**src/rtl/nbit_addsub_pipe.sv**
```systemverilog
// rtl/nbit_addsub_pipe.sv - segmented pipelined adder/subtractor with flags and valid/ready handshake
// Each stage adds one SEG-bit slice; unconsumed operand slices shrink stage by stage as results accumulate.
module nbit_addsub_pipe #(
  parameter int NBIT = 16,
  parameter int SEG  = 4
) (
  input  logic            clk_i,
  input  logic            rst_ni,
  input  logic            valid_i,
  output logic            ready_o,
  input  logic [NBIT-1:0] a_i,
  input  logic [NBIT-1:0] b_i,
  input  logic            sub_i,
  input  logic            signed_i,
  output logic            valid_o,
  input  logic            ready_i,
  output logic [NBIT-1:0] result_o,
  output logic            carry_o,
  output logic            overflow_o,
  output logic            zero_o
);

  localparam int STAGES = NBIT / SEG;

  logic advance;

  assign advance = !valid_o || ready_i;
  assign ready_o = advance;

  for (genvar k = 0; k < STAGES; k++) begin : g_stage
    // RW: operand bits still to be consumed when entering stage k
    localparam int RW = NBIT - k * SEG;

    logic                   v_d;
    logic                   c_d;
    logic                   sub_d;
    logic                   sgn_d;
    logic [RW-1:0]          a_d;
    logic [RW-1:0]          bp_d;
    logic [SEG:0]           sum;
    logic [(k+1)*SEG-1:0]   res_n;
    logic                   v_q;
    logic                   c_q;
    logic [(k+1)*SEG-1:0]   res_q;

    if (k == 0) begin : g_in
      assign v_d   = valid_i;
      assign a_d   = a_i;
      assign bp_d  = sub_i ? ~b_i : b_i;
      assign c_d   = sub_i;
      assign sub_d = sub_i;
      assign sgn_d = signed_i;
      assign res_n = sum[SEG-1:0];
    end else begin : g_in
      assign v_d   = g_stage[k-1].v_q;
      assign a_d   = g_stage[k-1].g_pass.a_q;
      assign bp_d  = g_stage[k-1].g_pass.bp_q;
      assign c_d   = g_stage[k-1].c_q;
      assign sub_d = g_stage[k-1].g_pass.sub_q;
      assign sgn_d = g_stage[k-1].g_pass.sgn_q;
      assign res_n = {sum[SEG-1:0], g_stage[k-1].res_q};
    end

    assign sum = {1'b0, a_d[SEG-1:0]} + {1'b0, bp_d[SEG-1:0]} + {{SEG{1'b0}}, c_d};

    always_ff @(posedge clk_i or negedge rst_ni) begin
      if (!rst_ni) begin
        v_q   <= 1'b0;
        c_q   <= 1'b0;
        res_q <= '0;
      end else if (advance) begin
        v_q   <= v_d;
        c_q   <= sum[SEG];
        res_q <= res_n;
      end
    end

    if (k < STAGES - 1) begin : g_pass
      logic [RW-SEG-1:0] a_q;
      logic [RW-SEG-1:0] bp_q;
      logic              sub_q;
      logic              sgn_q;

      always_ff @(posedge clk_i or negedge rst_ni) begin
        if (!rst_ni) begin
          a_q   <= '0;
          bp_q  <= '0;
          sub_q <= 1'b0;
          sgn_q <= 1'b0;
        end else if (advance) begin
          a_q   <= a_d[RW-1:SEG];
          bp_q  <= bp_d[RW-1:SEG];
          sub_q <= sub_d;
          sgn_q <= sgn_d;
        end
      end
    end else begin : g_last
      logic ov_q;
      logic z_q;
      logic sov;
      logic uov;

      // Only the top slice remains here, so bit SEG-1 is the operand sign bit.
      assign sov = (a_d[SEG-1] == bp_d[SEG-1]) && (sum[SEG-1] != a_d[SEG-1]);
      assign uov = sub_d ? !sum[SEG] : sum[SEG];

      always_ff @(posedge clk_i or negedge rst_ni) begin
        if (!rst_ni) begin
          ov_q <= 1'b0;
          z_q  <= 1'b0;
        end else if (advance) begin
          ov_q <= sgn_d ? sov : uov;
          z_q  <= (res_n == '0);
        end
      end
    end
  end

  assign valid_o    = g_stage[STAGES-1].v_q;
  assign result_o   = g_stage[STAGES-1].res_q;
  assign carry_o    = g_stage[STAGES-1].c_q;
  assign overflow_o = g_stage[STAGES-1].g_last.ov_q;
  assign zero_o     = g_stage[STAGES-1].g_last.z_q;

endmodule
```
**config.mk**
```make
export PLATFORM = asap7
export DESIGN_NAME = nbit_addsub_pipe
export DESIGN_NICKNAME = d
export VERILOG_FILES = /design/src/rtl/nbit_addsub_pipe.sv
export SDC_FILE = /design/constraint.sdc
export NUM_CORES = 1
export LEC_CHECK = 0
export BUFFER_PORTS_ARGS = -buffer_cell BUFx4_ASAP7_75t_R
export CAP_MARGIN = 20
export CORE_ASPECT_RATIO = 2
export CORE_MARGIN = 1
export CORE_UTILIZATION = 41
export CORNER = BC
export CTS_CLUSTER_DIAMETER = 15
export DETAILED_ROUTE_END_ITERATION = 10
export MAX_ROUTING_LAYER = M5
export PLACE_DENSITY = 0.59
export SYNTH_ARGS = -nofsm -noshare
export SYNTH_HDL_FRONTEND = slang
export SYNTH_SLANG_ARGS = --single-unit
```
**constraint.sdc**
```tcl
# times in ps, capacitances in fF
create_clock -name clk_i -period 260 [get_ports clk_i]
set_input_delay 65 -clock clk_i [delete_from_list [all_inputs] [get_ports clk_i]]
set_output_delay 65 -clock clk_i [all_outputs]
set_load 5 [all_outputs]
```
==> impl_results.md <==
- Fraction of layout instances using a drive strength above 1: 0.3195
- CP cell instances: INVx2, FAx1, FAx1, INVx1, FAx1, NOR2x1, AND5x1, AND5x1, AO21x2
- CTS Buf Count: 9
- Floorplan core area: roughly 170 sq um
- Arrival time at the worst endpoint: slightly below 300 ps
- Kind of start point of the critical path: flip-flop
- Fraction of the mapped netlist area in compound gates: 0.1537
- Critical path required time: 298 ps
- Final-layout setup total negative slack: 0 ps
- Number of placement rows: 68
- Post-Syn Area per Cell: 0.1618 sq um
- Post-placement setup slack: 1.405 ps
- Die boundary width: 11.30 um
- Number of warning messages in the yosys log: 1
- Die footprint: 232.6 sq um
- DIE HEIGHT: between 20 and 25 um
- Worst-case headroom to the max-slew limit: 0.4355
- Post-synthesis share of cell area spent on full adders, half adders and majority gates: 0.04402
- Detail Route Antenna Nets: 0
- Run status: completed
- Start-to-end type of the worst setup path: flip-flop to flip-flop
- Portion of the clock cycle consumed by the worst path in the final layout: 0.9635
- Total GRT Usage: 0.08611
- Worst IR Drop VDD: 6.329 mV
- Vias in the first global route: 4112
- TritonCTS clock tree: built
- Cell types with the largest area share after synthesis: DFFASRHQNx1_ASAP7_75t_R (56%), AOI21x1_ASAP7_75t_R (6.6%), AND2x2_ASAP7_75t_R (6.2%)
- Clock-pin transition on the worst setup and hold timing paths: 23 ps
- Mean number of vias per cell: 5.424
- Clock Latency Late Sink: 50 ps
- Class of the tightest hold or removal check: input port to async pin
- Top flip-flop cell by instance count after synthesis: DFFASRHQNx1_ASAP7_75t_R
- DRC: 0
- Final setup margin: 9.494 ps
- Area added between synthesis and finish: 22.22%
- Critical Path Fanout Max: 2
- Longest individual stage delay on the worst path: ~45 ps
- Share of flip-flops with an asynchronous set or reset after synthesis: 1.000
- Count of H-tree levels built during CTS: 3
- # fillers: 919
- Total of endpoints with negative setup slack in the final report: 0
- Number of buffers and inverters on the critical path: 2
- Max-cap violation count: 0
- Commonest cells in the synthesized netlist: DFFASRHQNx1_ASAP7_75t_R (104), INVx1_ASAP7_75t_R (55), AND2x2_ASAP7_75t_R (50)
- Fmax: roughly 4.0 GHz
- Pin count of the biggest net entering global routing: 73
- Non-filler instance count after layout: 740
- Buffer cell driving the clock tree root: BUFx4_ASAP7_75t_R
- Number of pins exceeding their max-slew limit in the final report: 0
- Pin slew with the least headroom to its limit: ~180 ps
- Effective utilization at floorplan: 0.4180
- Cell type with the highest occurrence count on the critical path: FAx1_ASAP7_75t_R
- Ant diodes: 0
- Total of flip-flops plus latches after synthesis: 104
- Finished Core Util: 0.5109
- R2R Path Start: g_stage[2].g_pass.a_q[0]
- Placed instance count: 720
- Drt first pass iters: 3
- Post-synthesis cell type count: 26
- Via count: around 4.0k
- Simple logic cell fraction of the synthesized area: 0.1438
- Post-synthesis sequential area ratio: 0.5563
- Top cell family by delay on the critical path: adder cells
- Placer's final routability congestion estimate: about 0.55
- Final count of hold timing violations: 0
- Maximum clock insertion buffer count: 2
- First-pass GRT wire length: ~2000 um
- Min Clock Period, post-route: 250.5 ps
- Total clock sinks: 104
- Power density over the cells: 31760 mW/mm^2
- Post-detailed-routing wire length: ~1200 um
- Leakage Power: 40.63 nW
- Cell count after synthesis: 438
- # nets final: ~650
- Crit. Startpoint: g_stage[2].g_pass.a_q[0]
- Largest family of logic cells by synthesized area: compound AO/OA/AOI/OAI gates
- Post-Syn Area: 70.87 sq um
- Yosys top cell by area: DFFASRHQNx1_ASAP7_75t_R
- RSZ-0062 raised after global routing: yes
- Wire length per cell: 1.559 um
- Crit end category: flip-flop
- Most used standard cell by instance count after synthesis: DFFASRHQNx1_ASAP7_75t_R
- Drt initial violations: 107
- Top-area cell type share of the netlist area: 0.5563
- Count of port buffers added during placement: 58
- Xor/xnor cell area share of the yosys netlist: 0.04073
- HPWL after detailed placement: 817.5 um
- I/O pins: 59
- GR Overflow Total: 0
- Slowest-stage cell, CP: DFFASRHQNx1_ASAP7_75t_R
- Worst Skew: 3.951 ps
## cells by family after synthesis
family,Yosys count
and+or+nand+nor,114
AOI/OAI and AO/OA,105
DFF,104
buffers and inverters,80
xor gates and xnor gates,18
adders and majority gates,16
other,1
## cell usage in the layout (no fill, tap or decap), types with 2 or more instances in the layout
cell                       n
INVx5_ASAP7_75t_R          3
BUFx8_ASAP7_75t_R          2
AOI21x1_ASAP7_75t_R       40
AND4x1_ASAP7_75t_R         3
NAND2x1_ASAP7_75t_R       29
FAx1_ASAP7_75t_R          14
BUFx4_ASAP7_75t_R         67
TIEHIx1_ASAP7_75t_R      104
BUFx6f_ASAP7_75t_R         2
AND5x1_ASAP7_75t_R         2
OR3x1_ASAP7_75t_R          3
AO21x1_ASAP7_75t_R        33
AND3x1_ASAP7_75t_R         2
DFFASRHQNx1_ASAP7_75t_R  104
INVx2_ASAP7_75t_R          3
INVx1_ASAP7_75t_R         52
AND2x2_ASAP7_75t_R        50
XOR2x2_ASAP7_75t_R        15
OA21x2_ASAP7_75t_R        28
NOR2x1_ASAP7_75t_R        23
BUFx3_ASAP7_75t_R         11
MAJx2_ASAP7_75t_R          2
XNOR2x2_ASAP7_75t_R        3
## state kept, by name, summed over array words and instances (netlist names)
register and flops:
g_stage.c_q 3, overflow_o 1, g_stage.res_q 24, g_stage.v_q 3
g_stage.g_pass.sub_q 3, g_stage.g_pass.sgn_q 3, valid_o 1, carry_o 1
zero_o 1, result_o 16, g_stage.g_pass.bp_q 24, g_stage.g_pass.a_q 24
## final cells by class
| class | instances | area [sq um] | area share |
|---|---|---|---|
| Sequential cell | 104 | 39.42 | 0.4551 |
| Multi-Input combinational cell | 253 | 27.09 | 0.3127 |
| Timing Repair Buffer | 71 | 7.173 | 0.08281 |
| Tie cell | 104 | 4.549 | 0.05252 |
| Tap cell | 136 | 3.966 | 0.04578 |
| Inverter | 56 | 2.522 | 0.02912 |
| Clock buffer | 12 | 1.502 | 0.01734 |
| Clock inverter | 4 | 0.3937 | 0.004545 |
## per-stage QoR
stage / hold slack, ps / power [mW] / area [sq um]
floorplan: 35.57 / 2.171 / 75.38
global placement: 36.67 / 2.371 / 84.33
detailed placement: 36.77 / 2.385 / 84.33
CTS: 24.74 / 2.747 / 86.31
global route: 22.47 / 2.853 / 86.62
finish: 23.84 / 2.751 / 86.62
## final timing paths
check	endpoint	slack, ps	depth (start not counted)
setup / recovery	zero_o	9	9
hold / removal	result_o[5]	24	1
setup reg to reg	zero_o	9	9
hold reg to reg	g_stage[1].res_q[2]	37	1
max in group asynchronous	g_stage[0].res_q[0]	170	2
min in group clk_i	g_stage[0].g_pass.a_q[8]	30	2
## metal layers
metal,track usage,vias up,wire (um)
M5,0.02796,0,55
M6,-,0,0
M3,0.1339,137,604
M4,0.01946,40,71
M7,-,-,0
M1,-,1552,-
M2,0.1430,2285,423
## power by group
part	total, mW	switching (mW)	internal, mW
logic	1.23	0.628	0.602
registers	1.16	0.181	0.977
clock network	0.363	0.207	0.156
total	2.75	1.02	1.73
## worst register-to-register path, delay by kind of cell, from the launching register on
family,cells,stage delay [ps]
compound gates,1,13
fa+ha+maj,3,87
buf+inv,2,25
flops,1,45
simple gates,3,70
## timing repair
item | 4_1_cts | 5_1_grt
cloned | 0 | 0
setup buffers | 1 | 3
pin swaps | 1 | 5
hold buffers | 0 | 0
endpoints found under the hold margin | 0 | 0
endpoints found under the setup margin | 1 | 1
resized for setup | 0 | 3
No activity file was read; power rests on OpenSTA's default activity.
